<file path="config.mk">
export PLATFORM = ihp-sg13g2
export DESIGN_NAME = cpu_controller_hs
export DESIGN_NICKNAME = d
export VERILOG_FILES = /design/src/rtl/cpu_controller_hs.sv
export SDC_FILE = /design/constraint.sdc
export NUM_CORES = 1
export LEC_CHECK = 0
export BUFFER_PORTS_ARGS = -buffer_cell sg13g2_buf_4
export CORE_AREA = 20 20 83 86
export CTS_CLUSTER_SIZE = 7
export DETAILED_ROUTE_END_ITERATION = 8
export DIE_AREA = 0 0 103 106
export GPL_TIMING_DRIVEN = 0
export PLACE_DENSITY = 0.75
export SLEW_MARGIN = 15
export SYNTH_ARGS = -nofsm -noshare
export SYNTH_HDL_FRONTEND = slang
export SYNTH_SLANG_ARGS = --single-unit
</file>
<file path="constraint.sdc">
create_clock -name clk -period 1 [get_ports clk]
set_input_delay 0.05 -clock clk [delete_from_list [all_inputs] [get_ports clk]]
set_output_delay 0.05 -clock clk [all_outputs]
set_load 0.005 [all_outputs]
</file>
<file path="src/rtl/cpu_controller_hs.sv">
// Multicycle CPU control FSM with req/ready memory handshake, wait timeout and trap path.
module cpu_controller_hs #(
  parameter int unsigned MEM_TIMEOUT = 16,
  parameter int unsigned CNT_W       = 8,
  parameter int unsigned TRAP_EN     = 1
) (
  input  logic       clk,
  input  logic       rst,
  input  logic [3:0] opcode,
  input  logic       zero,
  input  logic       no_op,
  input  logic       move_to,
  input  logic       mem_ready,
  output logic       mem_req,
  output logic       adr_src,
  output logic       mem_write,
  output logic       ir_write,
  output logic       reg_write,
  output logic       result_src,
  output logic       a3_src,
  output logic [1:0] alu_src_a,
  output logic [1:0] alu_src_b,
  output logic [1:0] imm_src,
  output logic [1:0] pc_src,
  output logic [2:0] alu_op,
  output logic       pc_write,
  output logic       branch,
  output logic       old_pc_write,
  output logic       mdr_write,
  output logic       trap,
  output logic [1:0] trap_cause
);

  localparam bit             TO_EN     = (MEM_TIMEOUT != 0);
  localparam logic [CNT_W-1:0] TO_LAST = CNT_W'(TO_EN ? MEM_TIMEOUT - 1 : 0);
  localparam logic [1:0]     CAUSE_ILL = 2'd1;
  localparam logic [1:0]     CAUSE_TMO = 2'd2;

  typedef enum logic [3:0] {
    S_IF, S_ID, S_BRANCH, S_C_ALU, S_C_WB, S_JUMP, S_STORE,
    S_LOAD_EX, S_LOAD_MEM, S_LOAD_WB, S_IMM_EX, S_IMM_WB, S_TRAP
  } state_t;

  state_t           state, state_nxt;
  logic [CNT_W-1:0] wait_cnt;
  logic [1:0]       cause_nxt;
  logic             mem_state_c;
  logic             timeout_c;
  logic             zero_unused;

  // Branch-taken is formed in the datapath; the flag is not needed here.
  assign zero_unused = zero;

  assign mem_state_c = (state == S_IF) || (state == S_STORE) || (state == S_LOAD_MEM);
  assign timeout_c   = TO_EN && (wait_cnt == TO_LAST);

  // State register.
  always_ff @(posedge clk) begin
    if (!rst) state <= S_IF;
    else      state <= state_nxt;
  end

  // Memory wait counter and sticky trap cause captured on entry to TRAP.
  always_ff @(posedge clk) begin
    if (!rst) begin
      wait_cnt   <= '0;
      trap_cause <= 2'd0;
    end else begin
      if (mem_state_c && !mem_ready && !timeout_c) wait_cnt <= wait_cnt + CNT_W'(1);
      else                                         wait_cnt <= '0;
      if (state_nxt == S_TRAP) trap_cause <= cause_nxt;
    end
  end

  // Next-state decode; mem_ready takes priority over the timeout.
  always_comb begin
    state_nxt = state;
    cause_nxt = 2'd0;
    case (state)
      S_IF: begin
        if (mem_ready) state_nxt = S_ID;
        else if (timeout_c) begin
          state_nxt = S_TRAP;
          cause_nxt = CAUSE_TMO;
        end
      end
      S_ID: begin
        casez (opcode)
          4'b0100: state_nxt = S_BRANCH;
          4'b1000: state_nxt = S_C_ALU;
          4'b0010: state_nxt = S_JUMP;
          4'b0001: state_nxt = S_STORE;
          4'b0000: state_nxt = S_LOAD_EX;
          4'b11??: state_nxt = S_IMM_EX;
          default: begin
            if (TRAP_EN != 0) begin
              state_nxt = S_TRAP;
              cause_nxt = CAUSE_ILL;
            end else begin
              state_nxt = S_IF;
            end
          end
        endcase
      end
      S_C_ALU:   state_nxt = S_C_WB;
      S_LOAD_EX: state_nxt = S_LOAD_MEM;
      S_IMM_EX:  state_nxt = S_IMM_WB;
      S_STORE, S_LOAD_MEM: begin
        if (mem_ready) state_nxt = (state == S_STORE) ? S_IF : S_LOAD_WB;
        else if (timeout_c) begin
          state_nxt = S_TRAP;
          cause_nxt = CAUSE_TMO;
        end
      end
      default: state_nxt = S_IF;
    endcase
  end

  // Output decode; everything is forced low while reset is asserted.
  always_comb begin
    mem_req      = 1'b0;
    adr_src      = 1'b0;
    mem_write    = 1'b0;
    ir_write     = 1'b0;
    reg_write    = 1'b0;
    result_src   = 1'b0;
    a3_src       = 1'b0;
    alu_src_a    = 2'b00;
    alu_src_b    = 2'b00;
    imm_src      = 2'b00;
    pc_src       = 2'b00;
    alu_op       = 3'b000;
    pc_write     = 1'b0;
    branch       = 1'b0;
    old_pc_write = 1'b0;
    mdr_write    = 1'b0;
    trap         = 1'b0;
    if (rst) begin
      case (state)
        S_IF: begin
          mem_req      = 1'b1;
          alu_src_b    = 2'b01;
          ir_write     = mem_ready;
          pc_write     = mem_ready;
          old_pc_write = mem_ready;
        end
        S_BRANCH: begin
          alu_src_a = 2'b10;
          alu_op    = 3'b100;
          pc_src    = 2'b10;
          branch    = 1'b1;
        end
        S_C_ALU: begin
          alu_src_a = 2'b10;
          alu_op    = 3'b100;
        end
        S_C_WB: begin
          a3_src    = move_to;
          reg_write = !no_op;
        end
        S_JUMP: begin
          pc_src   = 2'b01;
          pc_write = 1'b1;
        end
        S_STORE: begin
          mem_req   = 1'b1;
          adr_src   = 1'b1;
          alu_src_b = 2'b10;
          alu_op    = 3'b100;
          mem_write = mem_ready;
        end
        S_LOAD_EX: begin
          alu_src_b = 2'b10;
          alu_op    = 3'b100;
        end
        S_LOAD_MEM: begin
          mem_req   = 1'b1;
          adr_src   = 1'b1;
          mdr_write = mem_ready;
        end
        S_LOAD_WB: begin
          result_src = 1'b1;
          reg_write  = 1'b1;
        end
        S_IMM_EX: begin
          alu_src_a = 2'b10;
          alu_src_b = 2'b10;
          alu_op    = {1'b0, opcode[1:0]};
        end
        S_IMM_WB: reg_write = 1'b1;
        S_TRAP: begin
          trap     = 1'b1;
          pc_src   = 2'b11;
          pc_write = 1'b1;
        end
        default: ;
      endcase
    end
  end

endmodule
</file>
==> reports/qor.log, run 1 <==
INFO  outcome        run_status=finished with violations
INFO  outcome        failed_checks=negative setup slack
INFO  critical_path  critPathArrivalTime=1.15ns
INFO  critical_path  timing.critical_path.cells=buf_8, buf_16, nand3b_1, a21oi_2, nand2_2, buf_8, nor2_2
INFO  sta            slew-limit-headroom=0.919
INFO  floorplanning  core=3770um^2
INFO  pwr            leakage=74.7nW
INFO  pwr            power.internal=1.05mW
INFO  clock_tree     clock_path_buffers=2
INFO  pwr            power.share.clock=0.129
INFO  critical_path  worst_path_largest_cell_delay=0.22ns
INFO  cells_and_area finished_core_util=0.817
INFO  floorplanning  design.die.area=10900um^2
INFO  pwr            netSwitchingFraction=0.222
INFO  critical_path  cp_common_cell=buf_8
INFO  min_path       hold_path_class=input pin to flop
INFO  sta            max_freq=921MHz
INFO  global_route   pin_count_of_the_biggest_net_entering_global_routing=9
INFO  detailed_routing drt-metal2-wl=3.08mm
INFO  clock_tree     cts_num_sinks=14
INFO  sta            maxSlewViolCount=0
INFO  detailed_routing drt_wl_total=5.36mm
INFO  synth          post_synthesis_instance_area=1870um^2
INFO  critical_path  worst-endpoint-required=1.07ns
INFO  placed_design  port-buffer-count=29
INFO  floorplanning  boundaryPins=35
INFO  pwr            vdd.ir_drop.worst=4.82mV
INFO  floorplanning  die_h=106um
INFO  synth          avgSynthCellArea=13.6um^2
INFO  pwr            power.share.sequential=0.582
INFO  pwr            pwr_density_cell=436nW/um^2
INFO  cells_and_area most-common-layout-cells=26 x buf_1, 25 x buf_4, 14 x tiehi, 13 x buf_8
INFO  detailed_routing routed-wl-metal4=213um
INFO  global_route   grt.overflow.total=0
INFO  synth          netlist.top_cell.by_area=dfrbpq_1
INFO  synth          ys_seq_area_frac=0.366
INFO  clock_tree     htreeDepth=1
INFO  detailed_routing dr.first_iter.drc_count=59
INFO  critical_path  crit_path_end_kind=flop
INFO  clock_tree     cts_root_buf=buf_2
INFO  clock_tree     worst_setup_hold_path_clk_slew=0.08ns
INFO  sta            hold_slack=0.149ns
INFO  sta            final_critical_path_setup_slack=-0.0859ns
INFO  cells_and_area total_nets_final=230
INFO  detailed_routing viasPerCell=5.65
INFO  clock_tree     number_of_hold_buffers_added_after_cts=0
INFO  synth          flop_and_latch_count_out_of_synthesis=14
INFO  cells_and_area drive_gt1_frac=0.394
INFO  placed_design  dp_hpwl=3.36mm
INFO  sta            minimum_clock_period_after_layout=1.09ns
INFO  synth          yosys_warnings=1
INFO  critical_path  worst-r2r-setup-slack=-0.09ns
INFO  clock_tree     clk-insertion-delay-late=0.18ns
INFO  pwr            combPwrFrac=0.289
INFO  detailed_routing vias=1231
INFO  sta            finalClockSkew=0.00452ns
INFO  critical_path  cp_delay_by_family_top=simple AND/OR/NAND/NOR gates
INFO  cells_and_area final_common_cell=buf_1
INFO  critical_path  biggest_fanout_along_the_worst_timing_path=7
INFO  detailed_routing wl_per_cell=24.6um
INFO  detailed_routing drcViolationCount=0
INFO  cells_and_area flow.area_growth_from_synthesis=64.5%
INFO  sta            layout_worst_path_cycle_share=1.09
INFO  cells_and_area n_antenna_cell=0
INFO  floorplanning  floorplan.initialDensity=0.497
INFO  placed_design  place_worst_setup_slack=-0.231ns
INFO  sta            finalSetupViolations=25
INFO  sta            worstMarginPinSlew=0.202ns
INFO  critical_path  cp_slowest_cell=dfrbpq_2
INFO  sta            drv_fanout=0
INFO  sta            timing.final.hold_violations=0
INFO  synth          synth_area_leaders=dfrbpq_1 37%, nor2_1 8.5%, o21ai_1 5.8%
INFO  global_route   grt_first_pass_wirelength=7.53mm
INFO  clock_tree     cts_tree=done
INFO  floorplanning  width_of_the_die=103um
INFO  cells_and_area final_cell_area=3080um^2
INFO  detailed_routing wl_metal3=2.07mm
INFO  detailed_routing drt_pre_antenna_iters=4
INFO  synth          syn_inst=138
INFO  global_route   number_of_global_route_vias_before_repair=1183
INFO  critical_path  worstSetupStartpointType=flop
INFO  synth          synth_cell_type_count=31
INFO  synth          synth_top_area_share=0.366
INFO  sta            rsz0062_at_grt=yes
INFO  critical_path  cp_num_buf_inv=3
INFO  floorplanning  floorplan.tapcells=0
INFO  global_route   antenna_found_initial=0
INFO  floorplanning  core.rowCount=16
INFO  detailed_routing residual_antenna_violating_net_count_after_detailed_routing=0
INFO  pwr            p_switching=0.299mW
INFO  global_route   grt.total_usage=0.0626
INFO  placed_design  globalplace.congestion=0.507
INFO  pwr            finalPower=1.34mW
INFO  flow_run       drv.max_cap_violation_count=0
INFO  clock_tree     cts-buffers-inserted=3
INFO  placed_design  postPlaceCellArea=2440um^2
INFO  critical_path  timing_worst_setup_path_type=flop to flop
per-stage QoR:
stage,setup TNS [ns],cells
finish,-1.48,218
global route,-3.46,218
CTS,-0.168,207
detailed placement,-2.07,187
global placement,-0.0850,182
floorplan,0,153
routing by layer:
layer / part of all wire / global-route usage / up-vias
Metal1: - / - / 614
Metal2: 0.57 / 0.169 / 577
Metal3: 0.39 / 0.0905 / 40
Metal4: 0.040 / 0.00368 / 0
Metal5: 0 / 0 / -
final cells by class:
class                           count  area, um^2
Tie cell                           17         123
Fill cell                         147         691
Inverter                            7        39.9
Sequential cell                    14         693
Clock buffer                        3        27.2
Buffer                              9         154
Multi-Input combinational cell    105        1160
Timing Repair Buffer               63         885
logic make-up (layout without fill, tap and decap cells):
logic type,after synthesis,after routing,synth area share
buffers and inverters,17,82,0.0852
flip-flops,14,14,0.366
XOR/XNOR,7,7,0.0542
other,2,17,0.00774
multiplexers,2,2,0.0203
AND/OR/NAND/NOR,73,73,0.346
AO/OA/AOI/OAI,23,23,0.121
worst register-to-register path: cells and delay by family, from the launching register on:
family | cells | stage delay [ns]
AOI/OAI and AO/OA | 1 | 0.18
buffers and inverters | 3 | 0.26
DFF | 1 | 0.22
and+or+nand+nor | 3 | 0.33
state kept, by name, summed over array words and instances, names as in the netlist:
register	count
wait_cnt	8
trap_cause	2
state	4
synth_stat cells:
library cell  count
tielo             1
nand2_1          10
xnor2_1           3
and2_1            3
nand4_1           1
dfrbpq_1         14
nor3_2            1
nor2_1           22
inv_1             7
nand3b_1          3
a21o_1            2
a22oi_1           3
o21ai_1          12
mux2_2            1
buf_8             3
buf_1             7
and4_1            2
or3_1             1
a21oi_2           1
tiehi             1
nor4_1            2
or2_1             5
nand3_1           3
xor2_1            4
mux2_1            1
nor2b_2           1
nor2b_1           3
nor3_1           10
nand2b_1          5
a21oi_1           5
nand2_2           1
final timing paths:
check	startpoint	endpoint	cells after the start
max	state[2]	wait_cnt[0]	7
max reg2reg	state[2]	wait_cnt[0]	7
min	mem_ready	state[3]	4
min reg2reg	wait_cnt[0]	wait_cnt[0]	1
power by group through the flow:
| stage | sequential [mW] | combinational [mW] | clock (mW) |
|---|---|---|---|
| after floorplan | 0.794 | 0.140 | 0 |
| after global placement | 0.796 | 0.224 | 0 |
| after detailed placement | 0.796 | 0.233 | 0 |
| after CTS | 0.780 | 0.313 | 0.171 |
| after global routing | 0.782 | 0.416 | 0.192 |
| final | 0.783 | 0.389 | 0.173 |
what timing repair did:
action / in CTS / in global routing
cloned: 0 / 0
setup buffers: 18 / 14
endpoints found under the setup margin: 33 / 32
resized for setup: 39 / 25
pin swaps: 12 / 20
Power figures use the tool's default switching activity.
==> inputs of run 2 (changes only) <==
ABC_CLOCK_PERIOD_IN_PS = 1000   (was not set)
SKIP_LAST_GASP = 1   (was not set)
==> reports/qor.log, run 2 (same netlist as run 1, synthesis figures left out) <==
INFO  global_route   grt.total_usage=0.0625 [-0.0000963]
INFO  cells_and_area top_register=wait_cnt
INFO  sta            worstMarginPinSlew=0.217ns [+0.0149 ns]
INFO  critical_path  crit_path_end_kind=flop
INFO  sta            rsz0062_at_grt=yes
INFO  detailed_routing top_layer=Metal4
INFO  detailed_routing viasPerCell=5.83 [+3.2%]
INFO  flow_run       drv.max_cap_violation_count=0 [unchanged]
INFO  global_route   grt_first_pass_wirelength=7.50mm [-0.39%]
INFO  critical_path  rr_startpoint=state[2]
INFO  critical_path  worst-endpoint-required=1.06ns [about the same]
INFO  clock_tree     worst_setup_hold_path_clk_slew=0.08ns [about the same]
INFO  cells_and_area final_common_cell=buf_1
INFO  sta            timing.setup.tns=-1.39ns [+0.0948 ns]
INFO  cells_and_area largestRegisters=wait_cnt: 8 flops, state: 4 flops, trap_cause: 2 flops
INFO  clock_tree     clk-insertion-delay-late=0.18ns [about the same]
INFO  min_path       worstHoldStart=mem_ready
INFO  sta            final_critical_path_setup_slack=-0.0780ns [+0.00796 ns]
INFO  detailed_routing drt_wl_total=5.54mm [+3.3%]
INFO  floorplanning  die_h=106um [unchanged]
INFO  clock_tree     cts-buffers-inserted=3 [unchanged]
INFO  sta            layout_worst_path_cycle_share=1.08 [-0.00796]
INFO  global_route   pin_count_of_the_biggest_net_entering_global_routing=9 [unchanged]
INFO  placed_design  globalplace.congestion=0.507 [unchanged]
INFO  clock_tree     cts_root_buf=buf_2
INFO  floorplanning  width_of_the_die=103um [unchanged]
INFO  cells_and_area n_antenna_cell=0 [unchanged]
INFO  detailed_routing wl_metal3=2.15mm [+4.0%]
INFO  detailed_routing vias=1270 [+3.2%]
INFO  min_path       min_delay_worst_endpoint=state[3]
INFO  floorplanning  design.die.area=10900um^2 [unchanged]
INFO  floorplanning  core=3770um^2 [unchanged]
INFO  sta            drv_fanout=0 [unchanged]
INFO  floorplanning  floorplan.initialDensity=0.497 [unchanged]
INFO  clock_tree     cts_num_sinks=14 [unchanged]
INFO  placed_design  placed_cells=187 [unchanged]
INFO  global_route   antenna_found_initial=0 [unchanged]
INFO  sta            minimum_clock_period_after_layout=1.08ns [-0.00796 ns]
INFO  clock_tree     htreeDepth=1 [unchanged]
INFO  pwr            vdd.ir_drop.worst=4.98mV [+3.2%]
INFO  sta            finalSetupViolations=28 [+12%]
INFO  global_route   grt.overflow.total=0 [unchanged]
INFO  critical_path  worst-r2r-setup-slack=-0.08ns [about the same]
INFO  cells_and_area largest_register_ffs=8 [unchanged]
INFO  detailed_routing wl_per_cell=25.4um [+3.3%]
INFO  floorplanning  floorplan.tapcells=0 [unchanged]
INFO  placed_design  port-buffer-count=29 [unchanged]
INFO  detailed_routing dr.first_iter.drc_count=65 [+10%]
INFO  clock_tree     number_of_hold_buffers_added_after_cts=0 [unchanged]
INFO  critical_path  worstReg2RegEnd=wait_cnt[0]
INFO  cells_and_area drive_gt1_frac=0.394 [unchanged]
INFO  detailed_routing routed-wl-metal4=271um [+27%]
INFO  clock_tree     clock_path_buffers=2 [unchanged]
INFO  detailed_routing drcViolationCount=0 [unchanged]
INFO  outcome        run_status=finished with violations
INFO  floorplanning  core.rowCount=16 [unchanged]
INFO  cells_and_area total_nets_final=230 [unchanged]
INFO  sta            slew-limit-headroom=0.913 [-0.00593]
INFO  sta            finalClockSkew=0.00196ns [-0.00255 ns]
INFO  critical_path  critPathArrivalTime=1.14ns [about the same]
INFO  min_path       hold_path_class=input pin to flop
INFO  detailed_routing drt-metal2-wl=3.11mm [+1.2%]
INFO  detailed_routing drt_pre_antenna_iters=4 [unchanged]
INFO  critical_path  rr_worst_depth=7 [unchanged]
INFO  cells_and_area most-common-layout-cells=27 x buf_1, 25 x buf_4, 14 x tiehi, 13 x buf_8
INFO  cells_and_area fin_cells=218 [unchanged]
INFO  global_route   number_of_global_route_vias_before_repair=1175 [-0.68%]
INFO  critical_path  worstSetupStartpointType=flop
INFO  clock_tree     cts_tree=done
INFO  cells_and_area flow.area_growth_from_synthesis=64.6% [about the same]
INFO  floorplanning  boundaryPins=35 [unchanged]
INFO  placed_design  dp_hpwl=3.36mm [unchanged]
INFO  critical_path  timing_worst_setup_path_type=flop to flop
INFO  sta            maxSlewViolCount=0 [unchanged]
INFO  min_path       min_delay_path_depth=4 [unchanged]
INFO  sta            max_freq=928MHz [+0.74%]
INFO  sta            timing.final.hold_violations=0 [unchanged]
INFO  pwr            pwr_density_cell=436nW/um^2 [-0.11%]
INFO  outcome        failed_checks=negative setup slack
INFO  pwr            leakage=76.7nW [+2.6%]
INFO  detailed_routing residual_antenna_violating_net_count_after_detailed_routing=0 [unchanged]
INFO  critical_path  biggest_fanout_along_the_worst_timing_path=7 [unchanged]
-- run 2: cell types whose count changed in the layout (fill, tap and decap cells not counted) --
| cell | change |
|---|---|
| nor2b_2 | +1 |
| buf_2 | -1 |
| buf_1 | +1 |
| nor2b_1 | -1 |
-- run 2: worst max path at each step --
stage / start / to
after floorplan: wait_cnt[1] / trap_cause[0]
after global placement: state[3] / trap_cause[0]
after detailed placement: state[3] / trap_cause[0]
after CTS: state[3] / reg_write
after global routing: state[3] / alu_op[1]
final: state[2] / wait_cnt[0]
-- run 2: layer usage --
metal | GRT usage | vias to the layer above
Metal5 | 0 | -
Metal4 | 0.00368 | 0
Metal3 | 0.0902 | 62
Metal2 | 0.169 | 594
Metal1 | - | 614
-- run 2: what timing repair did --
item	in CTS	in global routing
setup buffers	18	12
endpoints found under the setup margin	33	32
gates cloned	0	0
pin swaps	12	22
gates resized for setup	38	26
endpoints found under the hold margin	0	0
-- run 2: power by group --
group | internal [mW] | switching, mW
Sequential | 0.772 | 0.00980
Combinational | 0.209 | 0.178
Clock | 0.0607 | 0.114
-- run 2: cell type report --
cell class	count	area, um^2
tie cells	17	123
inverters	7	39.9
repair buffers	63	900
multi-input cells	105	1160
fillers	137	689
plain buffers	9	138
flip-flops and latches	14	693
clock buffers	3	27.2
-- run 2: worst max-delay path, stage by stage (launching register included) --
cell      delay (ns)
dfrbpq_2        0.22
buf_8           0.08
buf_16          0.07
nand3b_1        0.16
a21oi_2         0.17
nand2_2         0.10
buf_8           0.11
nor2_2          0.06
-- run 2: per-stage QoR --
stage               power [mW]   util  setup WS (ns)  instance area [um^2]  hold slack [ns]
floorplan                0.934      -         0.0864                  1980            0.157
global placement          1.02  0.637        -0.0486                  2400            0.290
detailed placement        1.03  0.647         -0.231                  2440            0.291
CTS                       1.26  0.750        -0.0389                  2830            0.122
global route              1.39  0.817         -0.145                  3080            0.130
finish                    1.34  0.817        -0.0780                  3080            0.124
==> inputs of run 3 (changes only) <==
ABC_CLOCK_PERIOD_IN_PS = not set   (was 1000)
CTS_BUF_LIST = sg13g2_buf_4 sg13g2_buf_8   (was not set)
GPL_TIMING_DRIVEN = not set   (was 0)
==> reports/qor.log, run 3 (same netlist as run 1, synthesis figures left out) <==
INFO  outcome        run_status=finished, final reports clean
INFO  detailed_routing drt-metal2-wl=2.46mm [-21%]
INFO  cells_and_area drive_gt1_frac=0.336 [-0.0580]
INFO  clock_tree     cts_num_sinks=14 [unchanged]
INFO  detailed_routing residual_antenna_violating_net_count_after_detailed_routing=0 [unchanged]
INFO  flow_run       drv.max_cap_violation_count=0 [unchanged]
INFO  clock_tree     clk-insertion-delay-late=0.17ns [about the same]
INFO  cells_and_area n_antenna_cell=0 [unchanged]
INFO  detailed_routing vias=1123 [-12%]
INFO  global_route   number_of_global_route_vias_before_repair=1143 [-2.7%]
INFO  floorplanning  die_h=106um [unchanged]
INFO  detailed_routing drt_pre_antenna_iters=4 [unchanged]
INFO  global_route   grt_first_pass_wirelength=6.92mm [-7.8%]
INFO  cells_and_area regArea=693um^2 [unchanged]
INFO  sta            drv_fanout=0 [unchanged]
INFO  cells_and_area total_nets_final=223 [-3.0%]
INFO  floorplanning  design.die.area=10900um^2 [unchanged]
INFO  clock_tree     htreeDepth=1 [unchanged]
INFO  placed_design  place_worst_setup_slack=0.00277ns [+0.234 ns]
INFO  sta            slew-limit-headroom=0.945 [+0.0312]
INFO  cells_and_area most-common-layout-cells=34 x buf_4, 22 x buf_1, 17 x nor2_1, 14 x tiehi, 12 x o21ai_1
INFO  cells_and_area fillers=163 [+19%]
INFO  cells_and_area largest_register_ffs=8 [unchanged]
INFO  global_route   pin_count_of_the_biggest_net_entering_global_routing=9 [unchanged]
INFO  floorplanning  boundaryPins=35 [unchanged]
INFO  critical_path  worstSetupStartpointType=flop
INFO  critical_path  critPathArrivalTime=0.95ns [-0.19 ns]
INFO  clock_tree     cts_tree=done
INFO  pwr            vdd.ir_drop.worst=4.32mV [-13%]
INFO  critical_path  cp_slowest_cell=dfrbpq_2
INFO  detailed_routing routed-wl-metal4=91um [-66%]
INFO  pwr            pwr_density_cell=466nW/um^2 [+7.0%]
INFO  global_route   grt.total_usage=0.0573 [-0.00520]
INFO  placed_design  globalplace.congestion=0.505 [-0.37%]
INFO  critical_path  timing_worst_setup_path_type=flop to output pin
INFO  detailed_routing wl_per_cell=20.6um [-19%]
INFO  pwr            leakage=84.7nW [+10%]
INFO  sta            worstMarginPinSlew=0.139ns [-0.0782 ns]
INFO  global_route   grt.overflow.total=0 [unchanged]
INFO  sta            finalClockSkew=0.000160ns [-0.00180 ns]
INFO  sta            minimum_clock_period_after_layout=1.00ns [-0.0781 ns]
INFO  critical_path  worst-endpoint-required=0.95ns [-0.11 ns]
INFO  clock_tree     clock_path_buffers=2 [unchanged]
INFO  placed_design  port-buffer-count=30 [+3.4%]
INFO  floorplanning  floorplan.tapcells=0 [unchanged]
INFO  cells_and_area top_register=wait_cnt
INFO  min_path       hold_path_class=input pin to flop
INFO  floorplanning  core=3770um^2 [unchanged]
INFO  cells_and_area multiInputGateArea=1100um^2 [-5.3%]
INFO  sta            layout_worst_path_cycle_share=1.00 [-0.0781]
INFO  placed_design  placed_cells=195 [+4.3%]
INFO  clock_tree     worst_setup_hold_path_clk_slew=0.05ns [-0.03 ns]
INFO  sta            max_freq=1000MHz [+7.8%]
INFO  critical_path  biggest_fanout_along_the_worst_timing_path=4 [-3]
INFO  detailed_routing dr.first_iter.drc_count=79 [+22%]
INFO  sta            final_critical_path_setup_slack=0.0000924ns [+0.0781 ns]
INFO  clock_tree     number_of_hold_buffers_added_after_cts=0 [unchanged]
INFO  cells_and_area fin_cells=211 [-3.2%]
INFO  floorplanning  width_of_the_die=103um [unchanged]
INFO  detailed_routing viasPerCell=5.32 [-8.6%]
INFO  detailed_routing wl_metal3=1.78mm [-17%]
INFO  cells_and_area flow.area_growth_from_synthesis=50.4%
INFO  clock_tree     cts_root_buf=buf_4
INFO  critical_path  crit_path_end_kind=output pin
INFO  sta            maxSlewViolCount=0 [unchanged]
INFO  critical_path  timing.critical_path.cells=buf_2, inv_1, nand2_1, nor3_1, buf_4
INFO  sta            timing.final.hold_violations=0 [unchanged]
INFO  detailed_routing drcViolationCount=0 [unchanged]
INFO  placed_design  dp_hpwl=3.37mm [+0.42%]
INFO  floorplanning  floorplan.initialDensity=0.497 [unchanged]
INFO  sta            rsz0062_at_grt=yes
INFO  clock_tree     cts-buffers-inserted=3 [unchanged]
INFO  detailed_routing drt_wl_total=4.34mm [-22%]
INFO  cells_and_area final_common_cell=buf_4
INFO  cells_and_area largestRegisters=wait_cnt: 8 flops, state: 4 flops, trap_cause: 2 flops
INFO  critical_path  worst_path_largest_cell_delay=0.21ns [about the same]
INFO  sta            finalSetupViolations=0 [-100%]
INFO  global_route   antenna_found_initial=0 [unchanged]
INFO  floorplanning  core.rowCount=16 [unchanged]
==> run 3: cell count changes in the layout (fill, tap and decap cells not counted), moves of 3 or more <==
cell | before | now
buf_1 | 27 | 22
buf_8 | 13 | 7
buf_16 | 3 | 0
nor3_1 | 3 | 7
nor2_1 | 12 | 17
nor2_2 | 10 | 5
buf_4 | 25 | 34
nor3_2 | 8 | 4
==> run 3: through the flow <==
step / power [mW] / hold slack (ns) / TNS [ns] / util / area (um^2)
final: 1.31 / 0.0684 / 0 / 0.747 / 2820
after global routing: 1.36 / 0.0673 / -0.450 / 0.747 / 2820
after CTS: 1.27 / 0.0663 / -0.0240 / 0.700 / 2640
after detailed placement: 1.02 / 0.248 / 0 / 0.651 / 2460
after global placement: 1.01 / 0.239 / 0 / 0.651 / 2460
after floorplan: 0.934 / 0.157 / 0 / - / 1980
==> run 3: layout make-up <==
cell class              instances  share of cell area
clock buffers                   3              0.0154
inverters                       7              0.0135
multi-input cells             105               0.391
flip-flops and latches         14               0.246
tie cells                      17              0.0438
repair buffers                 65               0.291
==> run 3: what timing repair did <==
item / CTS / global route
gates resized for setup: 19 / 20
setup buffers: 8 / 5
pin swaps: 1 / 9
endpoints found under the setup margin: 20 / 15
==> run 3: where the power goes <==
group	switching, mW	internal, mW
Combinational	0.142	0.158
Sequential	0.0118	0.779
Clock	0.112	0.111
==> run 3: final timing paths <==
path / start / endpoint / slack [ns] / depth (start not counted)
max: state[3] / mem_write / 0.00009 / 5
min reg2reg: wait_cnt[3] / wait_cnt[3] / 0.34 / 2
max reg2reg: state[2] / trap_cause[1] / 0.03 / 7
min: rst / trap_cause[0] / 0.07 / 2
==> run 3: worst max-delay path: cells and delay by family (launching register included) <==
kind	cells	cell delay, ns
DFF	1	0.21
and+or+nand+nor	2	0.25
buffers and inverters	3	0.32
==> run 3: layer usage <==
layer / track usage / part of all wire / vias up
Metal1: - / - / 597
Metal4: 0.000920 / 0.021 / 0
Metal2: 0.154 / 0.57 / 500
Metal5: 0 / 0 / -
Metal3: 0.0849 / 0.41 / 26
